### src/rtl/mnist_test_sequencer.sv
// On-chip test initiator for the MNIST accelerator: sweeps the embedded images, checks each
// predicted digit against its label and streams an ASCII verdict record per image to a UART TX.
module mnist_test_sequencer #(
  parameter int NUM_IMG     = 3,
  parameter int EXP0        = 6,
  parameter int EXP1        = 2,
  parameter int EXP2        = 3,
  parameter int TIMEOUT_CYC = 250000,
  parameter int CYC_W       = 20
) (
  input  logic             clk,
  input  logic             rst_n,
  input  logic             run,
  output logic [1:0]       acc_img_sel,
  output logic             acc_start,
  input  logic             acc_valid,
  input  logic             acc_done,
  input  logic [3:0]       acc_digit,
  output logic [7:0]       tx_data,
  output logic             tx_valid,
  input  logic             tx_ready,
  output logic             busy,
  output logic [1:0]       pass_cnt,
  output logic [1:0]       fail_cnt,
  output logic             all_pass,
  output logic [CYC_W-1:0] last_cycles
);

  typedef enum logic [2:0] {S_IDLE, S_SEL, S_CHK, S_STRT, S_WAIT, S_RPT, S_SUM} state_t;
  typedef enum logic [1:0] {V_OK, V_INV, V_TMO} verdict_t;

  localparam logic [1:0]       LAST_IDX = 2'(NUM_IMG - 1);
  localparam logic [CYC_W-1:0] TMO_VAL  = CYC_W'(TIMEOUT_CYC);

  function automatic logic [3:0] exp_digit(input logic [1:0] i);
    case (i)
      2'd0:    return 4'(EXP0);
      2'd1:    return 4'(EXP1);
      default: return 4'(EXP2);
    endcase
  endfunction

  state_t           state_q, state_d;
  verdict_t         verdict_q;
  logic [1:0]       idx_q;
  logic [1:0]       bcnt_q;
  logic [CYC_W-1:0] cnt_q;
  logic [CYC_W-1:0] cnt_inc;
  logic [3:0]       digit_q;
  logic             done_q;
  logic             done_edge;
  logic             tmo_hit;
  logic             tx_fire;
  logic             last_byte;
  logic             pass_now;

  assign cnt_inc     = cnt_q + CYC_W'(1);
  // Only a fresh rising edge of done counts, so a level left high by an earlier run is ignored.
  assign done_edge   = acc_done & ~done_q;
  assign tmo_hit     = (cnt_inc == TMO_VAL);
  assign tx_fire     = tx_valid & tx_ready;
  assign last_byte   = tx_fire && (bcnt_q == 2'd2);
  assign pass_now    = (verdict_q == V_OK) && (digit_q == exp_digit(idx_q));
  assign acc_img_sel = idx_q;

  always_ff @(posedge clk or negedge rst_n) begin
    if (!rst_n) state_q <= S_IDLE;
    else        state_q <= state_d;
  end

  always_comb begin
    state_d   = state_q;
    acc_start = 1'b0;
    tx_valid  = 1'b0;
    tx_data   = 8'h00;
    case (state_q)
      S_IDLE: if (run) state_d = S_SEL;
      S_SEL:  state_d = S_CHK;
      S_CHK:  state_d = acc_valid ? S_STRT : S_RPT;
      S_STRT: begin
        acc_start = 1'b1;
        state_d   = S_WAIT;
      end
      S_WAIT: if (done_edge || tmo_hit) state_d = S_RPT;
      S_RPT: begin
        tx_valid = 1'b1;
        case (bcnt_q)
          2'd0: tx_data = 8'h30 + {6'b0, idx_q};
          2'd1: begin
            case (verdict_q)
              V_INV:   tx_data = 8'h58;
              V_TMO:   tx_data = 8'h54;
              default: tx_data = 8'h30 + {4'b0, digit_q};
            endcase
          end
          default: tx_data = pass_now ? 8'h50 : 8'h46;
        endcase
        if (last_byte) state_d = (idx_q == LAST_IDX) ? S_SUM : S_SEL;
      end
      S_SUM: begin
        tx_valid = 1'b1;
        case (bcnt_q)
          2'd0:    tx_data = 8'h53;
          2'd1:    tx_data = 8'h30 + {6'b0, pass_cnt};
          default: tx_data = 8'h0A;
        endcase
        if (last_byte) state_d = S_IDLE;
      end
      default: state_d = S_IDLE;
    endcase
  end

  always_ff @(posedge clk or negedge rst_n) begin
    if (!rst_n) begin
      idx_q       <= 2'd0;
      bcnt_q      <= 2'd0;
      cnt_q       <= '0;
      digit_q     <= 4'd0;
      done_q      <= 1'b0;
      verdict_q   <= V_OK;
      busy        <= 1'b0;
      pass_cnt    <= 2'd0;
      fail_cnt    <= 2'd0;
      all_pass    <= 1'b0;
      last_cycles <= '0;
    end else begin
      case (state_q)
        S_IDLE: begin
          if (run) begin
            pass_cnt <= 2'd0;
            fail_cnt <= 2'd0;
            all_pass <= 1'b0;
            idx_q    <= 2'd0;
            busy     <= 1'b1;
          end
        end
        S_CHK: if (!acc_valid) verdict_q <= V_INV;
        S_STRT: begin
          cnt_q  <= '0;
          done_q <= acc_done;
        end
        S_WAIT: begin
          cnt_q  <= cnt_inc;
          done_q <= acc_done;
          if (done_edge) begin
            digit_q     <= acc_digit;
            last_cycles <= cnt_inc;
            verdict_q   <= V_OK;
          end else if (tmo_hit) begin
            verdict_q <= V_TMO;
          end
        end
        S_RPT: begin
          if (tx_fire) bcnt_q <= bcnt_q + 2'd1;
          if (last_byte) begin
            bcnt_q <= 2'd0;
            if (pass_now) pass_cnt <= pass_cnt + 2'd1;
            else          fail_cnt <= fail_cnt + 2'd1;
            if (idx_q != LAST_IDX) idx_q <= idx_q + 2'd1;
          end
        end
        S_SUM: begin
          if (tx_fire) bcnt_q <= bcnt_q + 2'd1;
          if (last_byte) begin
            bcnt_q   <= 2'd0;
            busy     <= 1'b0;
            all_pass <= (fail_cnt == 2'd0);
          end
        end
        default: ;
      endcase
    end
  end

endmodule

### config.mk
export PLATFORM = asap7
export DESIGN_NAME = mnist_test_sequencer
export DESIGN_NICKNAME = d
export VERILOG_FILES = /design/src/rtl/mnist_test_sequencer.sv
export SDC_FILE = /design/constraint.sdc
export NUM_CORES = 1
export LEC_CHECK = 0
export BUFFER_PORTS_ARGS = -buffer_cell BUFx2_ASAP7_75t_R
export CAP_MARGIN = 20
export CORE_MARGIN = 1.2
export CORE_UTILIZATION = 40
export CORNER = BC
export DETAILED_ROUTE_END_ITERATION = 6
export SKIP_CTS_REPAIR_TIMING = 1
export SYNTH_ARGS = -nofsm -noshare
export SYNTH_HDL_FRONTEND = slang
export SYNTH_SLANG_ARGS = --single-unit
### constraint.sdc
# times in ps, capacitances in fF
create_clock -name clk -period 445 [get_ports clk]
set_input_delay 89 -clock clk [delete_from_list [all_inputs] [get_ports clk]]
set_output_delay 89 -clock clk [all_outputs]
set_load 0.5 [all_outputs]
==> results.txt, run 1 <==
status: finished clean
max-slew violation count: 0
crit path time final: 345.4 ps
clk_skew: 2.840 ps
antenna-violating nets left: 0
sequential share of the synthesized area: 42.23%
most frequent cells in the layout: DFFASRHQNx1 (60), TIEHIx1 (60), INVx1 (59)
I/O pin cnt: 48
Startpoint Class: register
Post-Syn Area: 53.86 µm²
Area Growth Syn to Fin: 15.59%
HP Class: reg2reg
Pwr Density: 15,100 nW/µm²
largest net degree at the start of global routing: 61
insertion delay to the later sink of the worst-skew pair: 47 ps
top layer in use: M5
CTS sink count: 60
# Max-Cap Violations: 0
#FFs+latches synth: 60
Wirelength per Cell: 1.841 µm
Final Instance Area: 62.26 µm²
first-pass GRT wire length: 1711 µm
Mean Syn Cell Area: 0.1360 µm²
Congestion Overflow GR: 0
DRC Markers: 0
YS warnings: 1
Routed M2 length: 440 µm
RSZ-0062 raised after global routing: false
Die W: 14.00 µm
setup TNS: 0 ps
P_leak: 30.34 nW
# H-tree levels: 3
most common flop cell mapped by yosys: DFFASRHQNx1
CTS Buffer Depth: 2
1st-pass router iterations: 4
cells after synthesis: 396
Rows: 42
Fin Hold WS: 38.79 ps
crit end category: output pin
area of the die: 196.1 µm²
final worst-path setup slack: 99.56 ps
vias in the first global route: 3,391
starting density of the core: 41.10%
First DRT Iteration DRCs: 51
drt via density: 6.628
max frequency: 2895 MHz
WL final: 1064 µm
Max Fanout on Critical Path: 16
via count: 3,831
fin crit share: 77.63%
CP required: 356 ps
IO buf count: 46
Num CTS Buffers: 9
critical path data arrival time: 256 ps
nets@finish: 499
final setup violation count: 0
Slew @ Worst Pin: 210.0 ps
M4 WL: 70 µm
final hold vios: 0
CTS tree: built
antenna cells: 0
critical path class: reg2out
RePlAce Congestion: 0.5230
Max rail drop VDD: 3.895 mV
Die Ht: 14.00 µm
pre-CTS setup slack: 152.9 ps
All-Layer GR Usage: 6.876%
clock slew at reported path FFs: 17 ps
Post-DP Area: 60.30 µm²
hpwl dp: 755.8 µm
Slew headroom: 34.37%
ys async rst share: 100.0%
CTS Root Cell: BUFx4
core box area: 131.0 µm²
share of layout cells above drive strength 1: 27.73%
post-synth cell types: 39
WL M3: 513 µm
## cells by family (layout without fill, tap and decap cells)
logic type / count (synthesis) / count (layout) / share of synthesized area (%)
adder cells (fa/ha/maj): 2 / 2 / 0.4873
XOR/XNOR: 16 / 16 / 4.764
other: 2 / 61 / 0.1624
flip-flops: 60 / 60 / 42.23
buffers and inverters: 84 / 123 / 8.717
AO/OA/AOI/OAI: 115 / 115 / 23.15
AND/OR/NAND/NOR: 117 / 117 / 20.49
## per-stage QoR
stage               total power (W)  utilization [%]  instances
floorplan                 0.0006862                -        455
global placement          0.0007618            46.02        562
detailed placement        0.0007654            46.02        562
CTS                       0.0009462            47.51        578
global route              0.0009818            47.51        578
finish                    0.0009398            47.51        578
## per-layer routing
metal  up-vias  GRT usage [%]
M7           -              0
M6           0              0
M5           0          2.941
M4          41          1.923
M3         162          12.80
M2        2173          16.21
M1        1455              -
## worst max-delay path: stages, from the launching register on
cell         delay, ps
DFFASRHQNx1         67
INVx1               32
AND3x1              54
AO32x1              23
AO32x1              18
BUFx2               13
## cells in the mapped netlist (10+ instances only)
| library cell | n | share of area, % |
|---|---|---|
| AND2x2 | 14 | 2.3 |
| AO21x1 | 43 | 7.0 |
| BUFx2 | 21 | 2.8 |
| DFFASRHQNx1 | 60 | 42 |
| NAND2x1 | 18 | 2.9 |
| OA21x2 | 20 | 3.8 |
| NOR2x1 | 29 | 4.7 |
| XNOR2x2 | 12 | 3.6 |
| INVx1 | 59 | 4.8 |
| AND3x1 | 13 | 2.1 |
| AO22x1 | 10 | 2.4 |
| OAI21x1 | 21 | 4.5 |
## path summary, 6_finish.rpt
| kind | start | endpoint | slack (ps) | cells after the start |
|---|---|---|---|---|
| worst max-delay path | state_q[2]$_DFFE_PN0P_ | tx_data[0] | 100 | 5 |
| worst min-delay path | last_cycles[3]$_DFFE_PN0P_ | last_cycles[3]$_DFFE_PN0P_ | 39 | 1 |
| worst max register to register | cnt_q[0]$_DFFE_PN0P_ | verdict_q[0]$_DFFE_PN0P_ | 168 | 6 |
| worst min register to register | last_cycles[3]$_DFFE_PN0P_ | last_cycles[3]$_DFFE_PN0P_ | 39 | 1 |
| max in group asynchronous | rst_n | cnt_q[8]$_DFFE_PN0P_ | 323 | 1 |
| min in group asynchronous | rst_n | bcnt_q[0]$_DFFE_PN0P_ | 78 | 1 |
## area by class of cell
class | count | area [µm²]
fill | 722 | 68.79
multi-input combinational | 250 | 26.33
tap | 84 | 2.449
timing repair buffer | 48 | 3.528
tie | 61 | 2.668
inverter | 59 | 2.581
clock inverter | 4 | 0.3353
clock buffer | 12 | 1.618
sequential | 60 | 22.74
## where the power goes
group / leakage (nW) / total, W / switching (W) / internal [W]
clock network: 1.61 / 0.000181 / 0.0000823 / 0.0000984
logic: 22.3 / 0.000431 / 0.000209 / 0.000222
registers: 6.42 / 0.000328 / 0.0000746 / 0.000253
total: 30.3 / 0.000940 / 0.000366 / 0.000574
## sequential cells by signal (all words and copies together) (netlist names)
register	cells
cnt_q	20
last_cycles	20
digit_q	4
state_q	3
acc_img_sel	2
bcnt_q	2
fail_cnt	2
pass_cnt	2
verdict_q	2
all_pass	1
busy	1
done_q	1
Note: power is estimated with default switching activity, not from simulation.
==> run 2: changes to the inputs <==
==> constraint.sdc (replaced) <==
# times in ps, capacitances in fF
create_clock -name clk -period 330 [get_ports clk]
set_input_delay 66 -clock clk [delete_from_list [all_inputs] [get_ports clk]]
set_output_delay 66 -clock clk [all_outputs]
set_load 0.5 [all_outputs]
==> results.txt, run 2 (same netlist as run 1, synthesis figures left out) <==
starting density of the core: 41.10%
P_leak: 30.44 nW
All-Layer GR Usage: 6.890%
# H-tree levels: 3
CTS sink count: 60
Largest regs: cnt_q: 20 flops, last_cycles: 20 flops, digit_q: 4 flops
Pwr Density: 20,280 nW/µm²
worst hold stages: 2
CP max stage cell: DFFASRHQNx1
vias in the first global route: 3,524
WL M3: 512 µm
final setup violation count: 0
clock slew at reported path FFs: 16 ps
hpwl dp: 761.8 µm
Max Fanout on Critical Path: 16
nets@finish: 500
Rows: 42
Slew headroom: 35.42%
HP Class: in2reg
final hold vios: 0
via count: 3,855
cell depth of the worst setup path: 5
Slew @ Worst Pin: 206.6 ps
max-slew violation count: 0
final core utilization: 47.57%
1st-pass router iterations: 3
critical path data arrival time: 247 ps
WL final: 1061 µm
critical path's most frequent cell: AO32x1
M4 WL: 79 µm
crit path time final: 312.6 ps
I/O pin cnt: 48
setup TNS: 0 ps
critical path class: reg2out
CTS tree: built
clk_skew: 3.148 ps
max frequency: 3198 MHz
Largest stage delay, worst path: 67 ps
antenna cells: 0
CTS Root Cell: BUFx4
share of layout cells above drive strength 1: 28.08%
cell breakdown of the critical path: INVx1 -> AND3x2 -> AO32x1 -> AO32x1 -> BUFx2
antenna-violating nets left: 0
DRC Markers: 0
largest net degree at the start of global routing: 61
# Max-Cap Violations: 0
core box area: 131.0 µm²
insertion delay to the later sink of the worst-skew pair: 47 ps
RePlAce Congestion: 0.5206
status: finished clean
Num CTS Buffers: 9
area of the die: 196.1 µm²
Wirelength per Cell: 1.832 µm
CP top delay family: flip-flops
drt via density: 6.658
Congestion Overflow GR: 0
Startpoint Class: register
Die Ht: 14.00 µm
First DRT Iteration DRCs: 98
Die W: 14.00 µm
Area Growth Syn to Fin: 15.75%
worst r2r path cells: 6
fin crit share: 94.74%
flop-to-flop setup slack: 58 ps
Max rail drop VDD: 4.758 mV
Fin Hold WS: 30.88 ps
Routed M2 length: 427 µm
CP required: 264 ps
Final Instance Area: 62.34 µm²
RSZ-0062 raised after global routing: false
IO buf count: 46
most frequent cells in the layout: DFFASRHQNx1 (60), TIEHIx1 (60), INVx1 (59)
Post-DP Area: 60.45 µm²
first-pass GRT wire length: 1723 µm
crit end category: output pin
critical path buffer and inverter count: 2
CTS Buffer Depth: 2
## run 2: final timing paths
| check | startpoint | to |
|---|---|---|
| worst max-delay path | state_q[2]$_DFFE_PN0P_ | tx_data[0] |
| worst min-delay path | acc_digit[0] | digit_q[0]$_DFFE_PN0P_ |
| worst max register to register | cnt_q[0]$_DFFE_PN0P_ | verdict_q[0]$_DFFE_PN0P_ |
| worst min register to register | all_pass$_DFFE_PN0P_ | all_pass$_DFFE_PN0P_ |
| max in group asynchronous | rst_n | cnt_q[14]$_DFFE_PN0P_ |
| min in group asynchronous | rst_n | bcnt_q[0]$_DFFE_PN0P_ |
## run 2: power breakdown
| group | switching [W] | total [W] | internal, W |
|---|---|---|---|
| Sequential | 0.000101 | 0.000442 | 0.000342 |
| Combinational | 0.000283 | 0.000586 | 0.000303 |
| Clock | 0.000106 | 0.000236 | 0.000130 |
| Total | 0.000490 | 0.00126 | 0.000774 |
## run 2: cell type report
type	count	area, µm²
Sequential cell	60	22.74
Tie cell	61	2.668
Fill cell	747	68.70
Multi-Input combinational cell	250	26.35
Inverter	59	2.581
Tap cell	84	2.449
Timing Repair Buffer	49	3.674
Clock buffer	14	1.706
Clock inverter	2	0.1750
## run 2: stage by stage
stage	worst slack (ps)	instances	total power, W
floorplan	87.32	455	0.0009254
global placement	63.47	563	0.001032
detailed placement	59.65	563	0.001036
CTS	6.082	579	0.001272
global route	6.447	579	0.001318
finish	17.35	579	0.001264
## run 2: metal layers
layer	vias up	track usage, %	share of wire, %
M2	2176	15.54	40
M3	180	13.23	48
M7	-	0	0
M1	1457	-	-
M6	0	0	0
M5	0	3.110	4.0
M4	42	2.025	7.4
## run 2: worst reg2reg max path: cells and delay by family (launching register included)
family,cells,stage delay [ps]
flip-flops,1,63
AO/OA/AOI/OAI,1,9
AND/OR/NAND/NOR,5,187
==> run 3: changes to the inputs <==
==> constraint.sdc (replaced) <==
# times in ps, capacitances in fF
create_clock -name clk -period 380 [get_ports clk]
set_input_delay 76 -clock clk [delete_from_list [all_inputs] [get_ports clk]]
set_output_delay 76 -clock clk [all_outputs]
set_load 0.5 [all_outputs]
==> results.txt, run 3 (same netlist as run 1, synthesis figures left out) <==
CTS sink count: 60
CP startpoint: state_q[2]$_DFFE_PN0P_
worst r2r path cells: 6
CTS Root Cell: BUFx4
1st-pass router iterations: 4
final hold vios: 0
M3 Use GR: 13.37%
Cells after DPL: 562
nets@finish: 499
Largest regs: cnt_q: 20 flops, last_cycles: 20 flops, digit_q: 4 flops
worst r2r dst: verdict_q[0]$_DFFE_PN0P_
RePlAce Congestion: 0.5207
clk_skew: 2.909 ps
worst hold stages: 1
core box area: 131.0 µm²
final setup violation count: 0
critical path data arrival time: 257 ps
Congestion Overflow GR: 0
antenna cells: 0
Die Ht: 14.00 µm
clock slew at reported path FFs: 15 ps
crit end category: output pin
I/O pin cnt: 48
P_leak: 30.04 nW
hpwl dp: 756.4 µm
final core utilization: 47.27%
Max rail drop VDD: 3.653 mV
Pwr Density: 17,360 nW/µm²
drt via density: 6.615
status: finished clean
final cell count without fillers: 576
# Max-Cap Violations: 0
max frequency: 3005 MHz
WL final: 1065 µm
critical path class: reg2out
fin crit share: 87.57%
largest net degree at the start of global routing: 61
max-slew violation count: 0
insertion delay to the later sink of the worst-skew pair: 46 ps
CTS Buffer Depth: 2
flop-to-flop setup slack: 109 ps
fillers: 737
Num CTS Buffers: 9
first-pass GRT wire length: 1746 µm
Slew @ Worst Pin: 207.8 ps
area of the die: 196.1 µm²
antenna-violating nets left: 0
All-Layer GR Usage: 6.995%
CP required: 304 ps
DRC Markers: 0
hold worst-path end: last_cycles[3]$_DFFE_PN0P_
crit path time final: 332.8 ps
Wirelength per Cell: 1.849 µm
GR Layer Usage M2: 16.27%
most frequent cells in the layout: DFFASRHQNx1 (60), TIEHIx1 (60), INVx1 (59)
GRT Max-Usage Layer: M2
Die W: 14.00 µm
Max Fanout on Critical Path: 16
IO buf count: 46
r2r startpoint: cnt_q[0]$_DFFE_PN0P_
vias in the first global route: 3,555
Hold Startpoint: last_cycles[3]$_DFFE_PN0P_
M4 GRT Util: 1.863%
Area Growth Syn to Fin: 15.02%
setup TNS: 0 ps
Startpoint Class: register
starting density of the core: 41.10%
First DRT Iteration DRCs: 48
Slew headroom: 35.05%
Rows: 42
# H-tree levels: 3
Fin Hold WS: 38.59 ps
via count: 3,810
RSZ-0062 raised after global routing: false
CTS tree: built
share of layout cells above drive strength 1: 27.44%
HP Class: reg2reg
==> run 3: per-stage QoR <==
| step | worst slack [ps] | area, µm² | power [W] |
|---|---|---|---|
| floorplan | 135.7 | 56.44 | 0.0008036 |
| global placement | 103.2 | 60.30 | 0.0008936 |
| detailed placement | 99.87 | 60.30 | 0.0008961 |
| CTS | 47.42 | 61.95 | 0.001084 |
| global route | 37.99 | 61.95 | 0.001125 |
| finish | 47.23 | 61.95 | 0.001075 |
==> run 3: critical path, cell delays in order, from the launching register on <==
cell         delay (ps)
DFFASRHQNx1          67
INVx1                32
AND3x1               54
AO32x1               23
AO32x1               18
BUFx2                13
==> run 3: final cells by class <==
type / count / area, µm² / share of cell area (%)
timing repair buffer: 48 / 3.528 / 5.695
multi-input combinational: 250 / 26.33 / 42.50
clock buffer: 13 / 1.575 / 2.542
sequential: 60 / 22.74 / 36.71
tie: 61 / 2.668 / 4.307
clock inverter: 1 / 0.07290 / 0.1177
inverter: 59 / 2.581 / 4.166
tap: 84 / 2.449 / 3.954
==> run 3: worst max-delay path by stage <==
stage	endpoint	slack [ps]	cells after the start
floorplan	tx_data[1]	136	6
global placement	tx_data[0]	103	5
detailed placement	tx_data[0]	100	5
CTS	tx_data[0]	47	5
global route	tx_data[0]	38	5
finish	tx_data[0]	47	5
==> run 3: power breakdown <==
| part | internal (W) | total [W] | switching [W] |
|---|---|---|---|
| registers | 0.000297 | 0.000384 | 0.0000870 |
| logic | 0.000260 | 0.000505 | 0.000245 |
| clock network | 0.000102 | 0.000187 | 0.0000847 |
==> run 3: routing by layer <==
| layer | routed length [µm] | vias up | part of all wire [%] |
|---|---|---|---|
| M7 | 0 | - | 0 |
| M6 | 0 | 0 | 0 |
| M5 | 41 | 0 | 3.8 |
| M4 | 72 | 44 | 6.8 |
| M3 | 515 | 185 | 48 |
| M2 | 435 | 2128 | 41 |
| M1 | - | 1453 | - |
